==> src/rtl/thermo_pkg.sv <==
// Shared definitions for the thermometer front end, the converter and their benches.
package thermo_pkg;

  localparam int unsigned THERMO_W = 7;

  typedef logic [THERMO_W-1:0] thermo_t;

  typedef enum logic [0:0] {
    StEmpty,
    StFull
  } hs_state_e;

  // Legal codes are 0..01..1, so adding one leaves no bit in common with the code.
  function automatic logic is_thermo(thermo_t code);
    return ((code + THERMO_W'(1)) & code) == '0;
  endfunction

  function automatic logic maj3(logic a, logic b, logic c);
    return (a & b) | (a & c) | (b & c);
  endfunction

endpackage

==> src/rtl/thermo_sampler_if.sv <==
// Delivery side of thermo_sampler: committed code, valid/ready pair and status pulses.
interface thermo_sampler_if #(
  parameter int unsigned WIDTH = thermo_pkg::THERMO_W
) ();

  logic [WIDTH-1:0] code_o;
  logic             valid_o;
  logic             ready_i;
  logic             bubble_o;
  logic             overrun_o;

  modport master (
    output code_o,
    output valid_o,
    output bubble_o,
    output overrun_o,
    input  ready_i
  );

  modport slave (
    input  code_o,
    input  valid_o,
    input  bubble_o,
    input  overrun_o,
    output ready_i
  );

endinterface

==> src/rtl/thermo_bubble_fix.sv <==
// Combinational bubble corrector. THERMO_BUBBLE_FIX_EN selects the 3-input majority
// filter; otherwise the code passes through unchanged.
module thermo_bubble_fix
  import thermo_pkg::*;
#(
  parameter int unsigned WIDTH = THERMO_W
) (
  input  logic [WIDTH-1:0] raw_i,
  output logic [WIDTH-1:0] fixed_o
);

`ifdef THERMO_BUBBLE_FIX_EN
  // Pad below with 1 and above with 0 so the end bits see a legal neighbour.
  logic [WIDTH+1:0] ext;
  assign ext = {1'b0, raw_i, 1'b1};

  always_comb begin
    fixed_o = '0;
    for (int i = 0; i < WIDTH; i++) begin
      fixed_o[i] = maj3(ext[i], ext[i+1], ext[i+2]);
    end
  end
`else
  assign fixed_o = raw_i;
`endif

endmodule

==> src/rtl/thermo_sampler.sv <==
// Comparator-bank front end: synchronise, strobe, debounce and hand each new code downstream.
// Build option THERMO_BUBBLE_FIX_EN enables bubble correction in thermo_bubble_fix.
module thermo_sampler
  import thermo_pkg::*;
#(
  parameter int unsigned WIDTH      = THERMO_W,
  parameter int unsigned SAMPLE_DIV = 4,
  parameter int unsigned STABLE_CNT = 2
) (
  input  logic             clk,
  input  logic             rst_n,
  input  logic             en,
  input  logic [WIDTH-1:0] comp_raw,
  thermo_sampler_if.master bus
);

  localparam int unsigned DivW = (SAMPLE_DIV > 1) ? $clog2(SAMPLE_DIV) : 1;
  localparam int unsigned CntW = $clog2(STABLE_CNT + 1);
  localparam logic [DivW-1:0] DivLast = DivW'(SAMPLE_DIV - 1);
  localparam logic [CntW-1:0] CntSat  = CntW'(STABLE_CNT);

  logic [WIDTH-1:0] sync1_q, sync1_d, sync2_q, sync2_d;
  logic [DivW-1:0]  div_q, div_d;
  logic [WIDTH-1:0] cand_q, cand_d;
  logic [CntW-1:0]  cnt_q, cnt_d, prev_cnt;
  logic [WIDTH-1:0] code_q, code_d;
  logic             bubble_q, bubble_d;
  logic             overrun_q, overrun_d;
  hs_state_e        state_q, state_d;
  logic [WIDTH-1:0] sample;
  logic             strobe, commit;

  thermo_bubble_fix #(
    .WIDTH (WIDTH)
  ) u_fix (
    .raw_i   (sync2_q),
    .fixed_o (sample)
  );

  assign strobe = en & (div_q == DivLast);

  always_comb begin
    sync1_d  = comp_raw;
    sync2_d  = sync1_q;
    div_d    = '0;
    if (en && (div_q != DivLast)) begin
      div_d = div_q + DivW'(1);
    end
    bubble_d = strobe & ~is_thermo(sync2_q);
  end

  // Debounce: a candidate must survive STABLE_CNT strobes; the commit fires only on the
  // strobe that reaches the threshold, and only for a code not already on the output.
  always_comb begin
    cand_d   = cand_q;
    cnt_d    = cnt_q;
    prev_cnt = '0;
    commit   = 1'b0;
    if (!en) begin
      cand_d = code_q;
      cnt_d  = CntSat;
    end else if (strobe) begin
      prev_cnt = (sample != cand_q) ? '0 : cnt_q;
      cnt_d    = (prev_cnt == CntSat) ? CntSat : prev_cnt + CntW'(1);
      cand_d   = sample;
      commit   = (cnt_d == CntSat) && (prev_cnt != CntSat) && (sample != code_q);
    end
  end

  always_comb begin
    state_d   = state_q;
    code_d    = code_q;
    overrun_d = 1'b0;
    unique case (state_q)
      StEmpty: begin
        if (commit) begin
          code_d  = sample;
          state_d = StFull;
        end
      end
      StFull: begin
        if (bus.ready_i) begin
          if (commit) begin
            code_d = sample;
          end else begin
            state_d = StEmpty;
          end
        end else if (commit) begin
          overrun_d = 1'b1;
        end
      end
      default: state_d = StEmpty;
    endcase
  end

  always_ff @(posedge clk or negedge rst_n) begin
    if (!rst_n) begin
      sync1_q   <= '0;
      sync2_q   <= '0;
      div_q     <= '0;
      cand_q    <= '0;
      cnt_q     <= CntSat;
      code_q    <= '0;
      bubble_q  <= 1'b0;
      overrun_q <= 1'b0;
      state_q   <= StEmpty;
    end else begin
      sync1_q   <= sync1_d;
      sync2_q   <= sync2_d;
      div_q     <= div_d;
      cand_q    <= cand_d;
      cnt_q     <= cnt_d;
      code_q    <= code_d;
      bubble_q  <= bubble_d;
      overrun_q <= overrun_d;
      state_q   <= state_d;
    end
  end

  assign bus.code_o    = code_q;
  assign bus.valid_o   = (state_q == StFull);
  assign bus.bubble_o  = bubble_q;
  assign bus.overrun_o = overrun_q;

endmodule

==> src/flat_wrapper.sv <==
// flat-port wrapper written by rule: the top's interface ports become plain ports
module thermo_sampler_flat import thermo_pkg::*;
#(
  parameter int unsigned WIDTH      = THERMO_W,
  parameter int unsigned SAMPLE_DIV = 4,
  parameter int unsigned STABLE_CNT = 2
)
  (clk, rst_n, en, comp_raw, bus_code_o, bus_valid_o, bus_bubble_o, bus_overrun_o, bus_ready_i);
  thermo_sampler_if #(.WIDTH(WIDTH)) bus_i ();
  input  logic clk;
  input  logic rst_n;
  input  logic en;
  input  logic [WIDTH-1:0] comp_raw;
  output wire logic [$bits(bus_i.code_o)-1:0] bus_code_o;
  output wire logic [$bits(bus_i.valid_o)-1:0] bus_valid_o;
  output wire logic [$bits(bus_i.bubble_o)-1:0] bus_bubble_o;
  output wire logic [$bits(bus_i.overrun_o)-1:0] bus_overrun_o;
  input wire logic [$bits(bus_i.ready_i)-1:0] bus_ready_i;
  assign bus_code_o = bus_i.code_o;
  assign bus_valid_o = bus_i.valid_o;
  assign bus_bubble_o = bus_i.bubble_o;
  assign bus_overrun_o = bus_i.overrun_o;
  assign bus_i.ready_i = bus_ready_i;
  thermo_sampler #(.WIDTH(WIDTH), .SAMPLE_DIV(SAMPLE_DIV), .STABLE_CNT(STABLE_CNT)) u_core (.clk(clk), .rst_n(rst_n), .en(en), .comp_raw(comp_raw), .bus(bus_i));
endmodule
==> config.mk <==
export PLATFORM = ihp-sg13g2
export DESIGN_NAME = thermo_sampler_flat
export DESIGN_NICKNAME = d
export VERILOG_FILES = /design/src/rtl/thermo_pkg.sv /design/src/rtl/thermo_sampler_if.sv /design/src/rtl/thermo_bubble_fix.sv /design/src/rtl/thermo_sampler.sv /design/src/flat_wrapper.sv
export SDC_FILE = /design/constraint.sdc
export NUM_CORES = 1
export LEC_CHECK = 0
export ABC_CLOCK_PERIOD_IN_PS = 1400
export BUFFER_PORTS_ARGS = -buffer_cell sg13g2_buf_2
export CAP_MARGIN = 10
export CORE_UTILIZATION = 52
export DETAILED_ROUTE_END_ITERATION = 8
export PLACE_DENSITY = 0.86
export SLEW_MARGIN = 30
export SYNTH_ARGS = -nofsm -noshare
export SYNTH_HDL_FRONTEND = slang
export SYNTH_HIERARCHICAL = 1
export SYNTH_SLANG_ARGS = --single-unit
==> constraint.sdc <==
create_clock -name clk -period 1.4 [get_ports clk]
set_input_delay 0.42 -clock clk [delete_from_list [all_inputs] [get_ports clk]]
set_output_delay 0.42 -clock clk [all_outputs]
set_load 0.05 [all_outputs]
==> results of run 1 <==
-- state kept, by name (all words and copies together), names as in the netlist --
name	flops
u_core/div_q	2
u_core/bus.valid_o	1
u_core/sync1_q	7
u_core/bus.overrun_o	1
u_core/cand_q	7
u_core/bus.bubble_o	1
u_core/cnt_q	2
u_core/bus.code_o	7
u_core/sync2_q	7
-- routing by layer --
layer,global-route usage [%],wire (µm)
Metal5,0,2
Metal4,0.942,316
Metal3,8.15,1710
Metal2,14.4,2090
-- final cells by class --
class / count / area share (%)
clock buffer: 9 / 4.26
clock inverter: 5 / 0.888
inverter: 5 / 0.888
multi-input combinational: 77 / 27.8
sequential: 35 / 56.0
timing repair buffer: 37 / 10.2
-- Yosys cell counts, types with 3 or more instances --
cell type | n | share of area, %
nor2_1 | 12 | 3.2
mux2_1 | 7 | 4.7
buf_1 | 9 | 2.4
nand4_1 | 3 | 1.2
a21oi_1 | 16 | 5.4
dfrbpq_1 | 35 | 64
a221oi_1 | 3 | 1.6
xor2_1 | 7 | 3.8
inv_1 | 5 | 1.0
nand2_1 | 5 | 1.4
and2_1 | 8 | 2.7
xnor2_1 | 8 | 4.3
-- cells by family (layout without fill, tap and decap cells) --
kind of cell	after synthesis	after routing	share of synthesized area, %
flops	35	35	63.9
simple gates	33	33	10.8
compound gates	22	22	8.18
buf+inv	16	56	4.33
xor+xnor	15	15	8.11
mux	7	7	4.73
-- stage by stage --
stage | setup WS, ns | utilization, % | hold WS, ns | instance area, µm²
after floorplan | 0.187 | - | 0.184 | 2680
after CTS | 0.143 | 63.0 | 0.195 | 3060
after detailed placement | -0.0574 | 59.4 | 0.184 | 2890
after global placement | 0.0106 | 59.4 | 0.184 | 2890
final | 0.106 | 63.0 | 0.194 | 3060
after global routing | 0.0471 | 63.0 | 0.197 | 3060
-- where the power goes --
group          internal, mW  switching (mW)
Clock                 0.246           0.229
Sequential             1.38          0.0179
Combinational        0.0430          0.0537
Total                  1.67           0.301
-- worst max path at each step --
| stage | startpoint | to | slack (ns) |
|---|---|---|---|
| after floorplan | u_core/bus.code_o[5]$_DFFE_PN0P_ | u_core/bus.code_o[0]$_DFFE_PN0P_ | 0.19 |
| after global placement | en | u_core/bus.code_o[0]$_DFFE_PN0P_ | 0.01 |
| after detailed placement | u_core/sync2_q[0]$_DFF_PN0_ | u_core/bus.code_o[5]$_DFFE_PN0P_ | -0.06 |
| final | u_core/sync2_q[3]$_DFF_PN0_ | u_core/bus.code_o[6]$_DFFE_PN0P_ | 0.11 |
| after CTS | u_core/sync2_q[3]$_DFF_PN0_ | u_core/bus.code_o[5]$_DFFE_PN0P_ | 0.14 |
| after global routing | u_core/sync2_q[3]$_DFF_PN0_ | u_core/bus.code_o[5]$_DFFE_PN0P_ | 0.05 |
-- worst reg2reg max path: stages (launching register included) --
cell and delay (ns):
dfrbpq_1 0.19, buf_1 0.12, xor2_1 0.11, nor4_1 0.16
nand4_1 0.21, nand4_1 0.09, buf_4 0.14, mux2_1 0.17
-- timing repair --
action / 4_1_cts / 5_1_grt
hold buffers: 0 / 0
setup buffers: 1 / 0
setup endpoints to repair: 7 / 0
==> results.sh, run 1 <==
export IMPL_seq_area_frac_synth_pct=63.9
export IMPL_clockBufferDepth=2
export IMPL_finalClockSkew_ns=0.0104
export IMPL_grt_first_pass_wirelength_um=6640
export IMPL_rr_worst_depth=7
export IMPL_finalNetCount=176
export IMPL_clk_latency_ns=0.23
export IMPL_setup_viol=0
export IMPL_n_tap_cell=0
export IMPL_grt_pass1_vias=1056
export IMPL_hp_start="u_core/sync1_q[3]$_DFF_PN0_"
export IMPL_p_total_mw=1.97
export IMPL_instances_no_fill=168
export IMPL_ys_seq_elements=35
export IMPL_grt_max_degree=9
export IMPL_path_max_fanout=7
export IMPL_cp_slowest_cell="nand4_1"
export IMPL_path_depth=7
export IMPL_rsz0062_at_grt="no"
export IMPL_vias=1031
export IMPL_grt_overflow=0
export IMPL_r2r_end="u_core/bus.code_o[6]$_DFFE_PN0P_"
export IMPL_path_cells="buf_1 > xor2_1 > nor4_1 > nand4_1 > nand4_1 > buf_4 > mux2_1"
export IMPL_power_leakage_nw=134
export IMPL_cts_sinks=35
export IMPL_worstSetupStartpointType="flip-flop"
export IMPL_critPathMostFrequentCell="nand4_1"
export IMPL_tns_ns=0
export IMPL_multi_input_area_um2=853
export IMPL_ys_types=20
export IMPL_path_class="reg -> reg"
export IMPL_clkTransAtPathRegs_ns=0.04
export IMPL_synth_avg_cell_area_um2=21.0
export IMPL_finalCritPeriodShare_pct=92.4
export IMPL_numCtsBuffers=9
export IMPL_diodes=0
export IMPL_final_common_cell="dfrbpq_1"
export IMPL_r2r_start="u_core/sync2_q[3]$_DFF_PN0_"
export IMPL_synthesis_nets=139
export IMPL_seqCellArea_um2=1710
export IMPL_hold_path_end="u_core/sync2_q[3]$_DFF_PN0_"
export IMPL_fp_dieArea_um2=11400
export IMPL_track_usage_pct=5.65
export IMPL_hold_path_class="reg -> reg"
export IMPL_drive_gt1_share_pct=18.5
export IMPL_dp_cells=153
export IMPL_ir_worst_vdd_uv=6280
export IMPL_drc=0
export IMPL_worst_path_buf_inv=2
export IMPL_powerDensity_nw_per_um2=643
export IMPL_cpLargestDelayFamily="simple AND/OR/NAND/NOR gates"
export IMPL_maxCapViolCount=0
export IMPL_max_stage_delay_ns=0.21
export IMPL_vias_per_cell=6.14
export IMPL_cp_arrival_ns=1.40
export IMPL_portBuffers=20
export IMPL_io_pins=21
export IMPL_drv_slew=0
export IMPL_syn2layout_area_growth_pct=14.2
export IMPL_cts_tree="done"
export IMPL_routed_wl_um=4120
export IMPL_core_area_um2=4870
export IMPL_cts_root_buffer_cell="buf_4"
export IMPL_required_ns=1.50
export IMPL_dr_pass1_iters=4
export IMPL_status="complete, no violations"
export IMPL_synthesis_area_um2=2680
export IMPL_layout_common_cells="dfrbpq_1, buf_2, a21oi_1, buf_1, nor2_1"
export IMPL_hpwl_um=3130
export IMPL_rrSetupSlack_ns=0.11
export IMPL_end_kind="flip-flop"
export IMPL_die_x_um=107
export IMPL_first_iter_violations=76
export IMPL_tightest_slew_ns=0.199
export IMPL_maxSlewHeadroom_pct=92.1
export IMPL_ant_nets=0
export IMPL_die_y_um=107
export IMPL_synth_cells=128
export IMPL_cts_resized=0
export IMPL_fmax_mhz=773
export IMPL_yosysWarningCount=5
export IMPL_initial_core_util_pct=55.1
export IMPL_rows=18
export IMPL_fillers=218
export IMPL_fin_crit_ns=1.29
export IMPL_min_delay_path_depth=0
export IMPL_wire_per_inst_um=24.5
export IMPL_cts_max_level=3
export IMPL_synthFlopType="dfrbpq_1"
export IMPL_hold_viol_final=0
export IMPL_antenna_found_initial=0
export IMPL_drv_fanout=0
export IMPL_place_gp_congestion=0.474
Power figures use the tool's default switching activity.
==> run 2, diff against run 1 <==
ABC_CLOCK_PERIOD_IN_PS = 1170   (was 1400)
CORE_UTILIZATION = 50   (was 52)
clock period = 1.17 ns   (was 1.4 ns; I/O delays follow)
==> results.sh, run 2 (synthesis gave the netlist of run 1 again) <==
export IMPL_status="complete, no violations"
export IMPL_layout_common_cells="dfrbpq_1, buf_1, buf_2, a21oi_1, nor2_1"
export IMPL_powerDensity_nw_per_um2=744
export IMPL_clockBufferDepth=2
export IMPL_finalCritPeriodShare_pct=99.8
export IMPL_maxSlewHeadroom_pct=91.0
export IMPL_tightest_slew_ns=0.226
export IMPL_tns_ns=0
export IMPL_hp_start="u_core/sync1_q[2]$_DFF_PN0_"
export IMPL_holdWs_ns=0.194
export IMPL_fp_dieArea_um2=11700
export IMPL_fin_crit_ns=1.17
export IMPL_worst_path_buf_inv=1
export IMPL_initial_core_util_pct=51.2
export IMPL_drv_fanout=0
export IMPL_critPathMostFrequentCell="nand4_1"
export IMPL_cts_tree="done"
export IMPL_path_cells="xnor2_1 > nand4_1 > nor4_2 > nand4_1 > buf_4 > mux2_1"
export IMPL_clkPwrFrac_pct=24.6
export IMPL_grt_first_pass_wirelength_um=7160
export IMPL_cp_slowest_cell="dfrbpq_1"
export IMPL_hold_path_class="reg -> reg"
export IMPL_fmax_mhz=856
export IMPL_diodes=0
export IMPL_finalClockSkew_ns=0.00550
export IMPL_die_x_um=108
export IMPL_stdcell_area_um2=3230
export IMPL_grt_pass1_vias=1100
export IMPL_vias=1067
export IMPL_dp_slack_ns=-0.215
export IMPL_max_stage_delay_ns=0.19
export IMPL_n_tap_cell=0
export IMPL_end_kind="flip-flop"
export IMPL_clk_latency_ns=0.22
export IMPL_io_pins=21
export IMPL_cts_sinks=35
export IMPL_combPwrFrac_pct=5.7
export IMPL_cts_root_buffer_cell="buf_4"
export IMPL_rows=19
export IMPL_track_usage_pct=5.74
export IMPL_switchingPower_uw=370
export IMPL_power_leakage_nw=146
export IMPL_grt_overflow=0
export IMPL_rsz0062_at_grt="yes"
export IMPL_fillers=257
export IMPL_drv_slew=0
export IMPL_power_switching_share_pct=15.4
export IMPL_first_iter_violations=103
export IMPL_core_area_um2=5240
export IMPL_numCtsBuffers=9
export IMPL_layout_setup_ws_ns=0.00201
export IMPL_place_area_um2=2960
export IMPL_place_gp_congestion=0.507
export IMPL_p_int_mw=2.03
export IMPL_routed_wl_um=4540
export IMPL_maxCapViolCount=0
export IMPL_cpLargestDelayFamily="simple AND/OR/NAND/NOR gates"
export IMPL_path_max_fanout=5
export IMPL_hpwl_um=3370
export IMPL_required_ns=1.27
export IMPL_syn2layout_area_growth_pct=20.3
export IMPL_drive_gt1_share_pct=24.2
export IMPL_clkTransAtPathRegs_ns=0.04
export IMPL_cts_max_level=3
export IMPL_r2r_start="u_core/sync2_q[2]$_DFF_PN0_"
export IMPL_ant_nets=0
export IMPL_portBuffers=20
export IMPL_drc=0
export IMPL_path_class="reg -> reg"
export IMPL_finalNetCount=188
export IMPL_worstSetupStartpoint="u_core/sync2_q[2]$_DFF_PN0_"
export IMPL_vias_per_cell=5.86
export IMPL_dr_pass1_iters=4
export IMPL_hold_viol_final=0
export IMPL_pwr_share_seq_pct=69.7
export IMPL_cp_arrival_ns=1.27
export IMPL_antenna_found_initial=0
export IMPL_setup_viol=0
export IMPL_final_common_cell="dfrbpq_1"
export IMPL_wire_per_inst_um=24.9
export IMPL_ir_worst_vdd_uv=11000
export IMPL_grt_max_degree=9
export IMPL_die_y_um=108
export IMPL_worstSetupStartpointType="flip-flop"
[run 2: path summary, 6_finish.rpt]
path	cells after the start	end	slack (ns)
worst max-delay path	6	u_core/bus.code_o[4]$_DFFE_PN0P_	0.002
worst min-delay path	0	u_core/sync2_q[2]$_DFF_PN0_	0.19
worst max register to register	6	u_core/bus.code_o[4]$_DFFE_PN0P_	0.002
worst min register to register	0	u_core/sync2_q[2]$_DFF_PN0_	0.19
max in group asynchronous	2	u_core/bus.code_o[3]$_DFFE_PN0P_	0.52
min in group asynchronous	1	u_core/sync2_q[0]$_DFF_PN0_	0.35
[run 2: area by class of cell]
| type | instances | area (µm²) | share of cell area [%] |
|---|---|---|---|
| clock buffers | 11 | 145 | 4.50 |
| clock inverters | 5 | 27.2 | 0.843 |
| inverters | 5 | 27.2 | 0.843 |
| multi-input cells | 77 | 864 | 26.8 |
| flip-flops and latches | 35 | 1730 | 53.5 |
| repair buffers | 49 | 437 | 13.5 |
[run 2: timing repair]
action / 4_1_cts / 5_1_grt
gates resized for setup: 3 / 8
hold buffers: 0 / 0
pin swaps: 1 / 3
setup buffers: 4 / 0
endpoints found under the setup margin: 7 / 10
cloned: 0 / 0
[run 2: power groups by stage]
stage | Sequential [mW] | Combinational (mW) | Clock [mW]
6_report | 1.67 | 0.138 | 0.590
5_1_grt | 1.68 | 0.153 | 0.653
4_1_cts | 1.67 | 0.133 | 0.605
3_5_place_dp | 1.69 | 0.128 | 0
3_3_place_gp | 1.68 | 0.120 | 0
2_1_floorplan | 1.68 | 0.0725 | 0
[run 2: metrics by stage]
stage / cells / util, % / total power [mW]
floorplan: 128 / - / 1.76
global placement: 162 / 56.6 / 1.80
detailed placement: 162 / 56.6 / 1.81
CTS: 182 / 61.1 / 2.41
global route: 182 / 61.6 / 2.48
finish: 182 / 61.6 / 2.40
[run 2: metal layers]
| metal | routed length, µm | track usage, % | part of all wire, % |
|---|---|---|---|
| Metal5 | 0 | 0 | 0 |
| Metal4 | 215 | 0.407 | 4.7 |
| Metal3 | 1880 | 8.09 | 41 |
| Metal2 | 2450 | 15.5 | 54 |
[run 2: worst register-to-register path: cells and delay by family (launching register included)]
kind	cells	stage delay [ns]
flops	1	0.19
buf+inv	1	0.14
mux	1	0.13
simple gates	3	0.48
xor+xnor	1	0.10
==> run 3, diff against run 2 <==
GPL_TIMING_DRIVEN = 0   (was unset)
==> results.sh, run 3 (synthesis gave the netlist of run 1 again) <==
export IMPL_numCtsBuffers=9
export IMPL_antenna_found_initial=0
export IMPL_maxSlewHeadroom_pct=90.6
export IMPL_rsz0062_at_grt="yes"
export IMPL_routed_wl_um=4350
export IMPL_finalClockSkew_ns=0.00534
export IMPL_fmax_mhz=862
export IMPL_dp_slack_ns=-0.153
export IMPL_syn2layout_area_growth_pct=18.9
export IMPL_ant_nets=0
export IMPL_first_iter_violations=120
export IMPL_diodes=0
export IMPL_grt_first_pass_wirelength_um=6980
export IMPL_vias=1068
export IMPL_drc=0
export IMPL_layout_setup_ws_ns=0.00998
export IMPL_utilization_pct=60.9
export IMPL_clockBufferDepth=2
export IMPL_initial_core_util_pct=51.2
export IMPL_hold_buffers=0
export IMPL_vias_per_cell=5.97
export IMPL_drv_slew=0
export IMPL_tns_ns=0
export IMPL_wire_per_inst_um=24.3
export IMPL_status="complete, no violations"
export IMPL_drv_fanout=0
export IMPL_fillers=258
export IMPL_seqCellArea_um2=1730
export IMPL_rows=19
export IMPL_cts_tree="done"
export IMPL_place_gp_congestion=0.506
export IMPL_worstSetupStartpointType="flip-flop"
export IMPL_die_x_um=108
export IMPL_track_usage_pct=5.57
export IMPL_worst_path_buf_inv=1
export IMPL_powerDensity_nw_per_um2=752
export IMPL_clkTransAtPathRegs_ns=0.04
export IMPL_grt_max_degree=9
export IMPL_cts_sinks=35
export IMPL_cpLargestDelayFamily="simple AND/OR/NAND/NOR gates"
export IMPL_finalNetCount=185
export IMPL_cp_arrival_ns=1.26
export IMPL_clk_latency_ns=0.22
export IMPL_required_ns=1.27
export IMPL_core_area_um2=5240
export IMPL_fp_dieArea_um2=11700
export IMPL_hold_viol_final=0
export IMPL_end_kind="flip-flop"
export IMPL_ir_worst_vdd_uv=4730
export IMPL_grt_overflow=0
export IMPL_setup_viol=0
export IMPL_stdcell_area_um2=3190
export IMPL_path_max_fanout=7
export IMPL_portBuffers=20
export IMPL_power_leakage_nw=149
export IMPL_path_cells="xnor2_1 > nand4_1 > nor4_2 > nand4_1 > buf_4 > mux2_1"
export IMPL_tightest_slew_ns=0.235
export IMPL_finalCritPeriodShare_pct=99.1
export IMPL_final_common_cell="dfrbpq_1"
export IMPL_fin_crit_ns=1.16
export IMPL_cts_root_buffer_cell="buf_4"
export IMPL_drive_gt1_share_pct=24.6
export IMPL_hold_path_class="reg -> reg"
export IMPL_dr_pass1_iters=4
export IMPL_cp_slowest_cell="dfrbpq_2"
export IMPL_rr_worst_depth=6
export IMPL_path_class="reg -> reg"
export IMPL_critPathMostFrequentCell="nand4_1"
export IMPL_p_total_mw=2.40
export IMPL_multi_input_area_um2=864
export IMPL_hpwl_um=2910
export IMPL_cts_max_level=3
export IMPL_layout_common_cells="dfrbpq_1, buf_1, buf_2, a21oi_1, nor2_1"
export IMPL_path_depth=6
export IMPL_io_pins=21
export IMPL_max_stage_delay_ns=0.21
export IMPL_n_tap_cell=0
export IMPL_place_area_um2=2920
export IMPL_maxCapViolCount=0
export IMPL_min_delay_path_depth=0
export IMPL_die_y_um=108
export IMPL_grt_pass1_vias=1052
==> run 3: power by group <==
| part | internal, mW | total [mW] | switching, mW |
|---|---|---|---|
| registers | 1.66 | 1.68 | 0.0220 |
| logic | 0.0583 | 0.128 | 0.0700 |
| clock network | 0.313 | 0.593 | 0.279 |
| total | 2.03 | 2.40 | 0.372 |
==> run 3: through the flow <==
stage,cells,hold WS [ns]
finish,179,0.196
global route,179,0.188
CTS,177,0.197
detailed placement,155,0.184
global placement,148,0.184
floorplan,128,0.184
==> run 3: repair_timing <==
| action | 4_1_cts | 5_1_grt |
|---|---|---|
| endpoints found under the setup margin | 8 | 10 |
| setup buffers | 12 | 5 |
| resized for setup | 6 | 4 |
| pin swaps | 6 | 2 |
==> run 3: layer usage <==
metal / up-vias / wire length, µm / GRT usage [%]
Metal2: 465 / 2360 / 15.2
Metal3: 49 / 1770 / 8.00
Metal1: 554 / - / -
Metal5: - / 0 / 0
Metal4: 0 / 223 / 0.0407
==> run 3: final cells by class <==
type / count / share of cell area, %
Timing Repair Buffer: 41 / 11.0
Buffer: 5 / 1.42
Inverter: 5 / 0.853
Clock inverter: 5 / 0.853
Sequential cell: 35 / 54.2
Clock buffer: 11 / 4.55
Multi-Input combinational cell: 77 / 27.1
==> run 3: worst reg2reg max path, stage by stage, from the launching register on <==
cell      delay (ns)
dfrbpq_2        0.21
xnor2_1         0.11
nand4_1         0.15
nor4_2          0.15
nand4_1         0.14
buf_4           0.14
mux2_1          0.14
==> run 3: final timing paths <==
| check | from | to | slack, ns |
|---|---|---|---|
| worst max register to register | u_core/sync2_q[1]$_DFF_PN0_ | u_core/bus.code_o[6]$_DFFE_PN0P_ | 0.01 |
| worst min-delay path | u_core/sync1_q[0]$_DFF_PN0_ | u_core/sync2_q[0]$_DFF_PN0_ | 0.20 |
| worst max-delay path | u_core/sync2_q[1]$_DFF_PN0_ | u_core/bus.code_o[6]$_DFFE_PN0P_ | 0.01 |
| min in group asynchronous | rst_n | u_core/bus.code_o[1]$_DFFE_PN0P_ | 0.49 |
| max in group asynchronous | rst_n | u_core/bus.bubble_o$_DFF_PN0_ | 0.39 |
| worst min register to register | u_core/sync1_q[0]$_DFF_PN0_ | u_core/sync2_q[0]$_DFF_PN0_ | 0.20 |
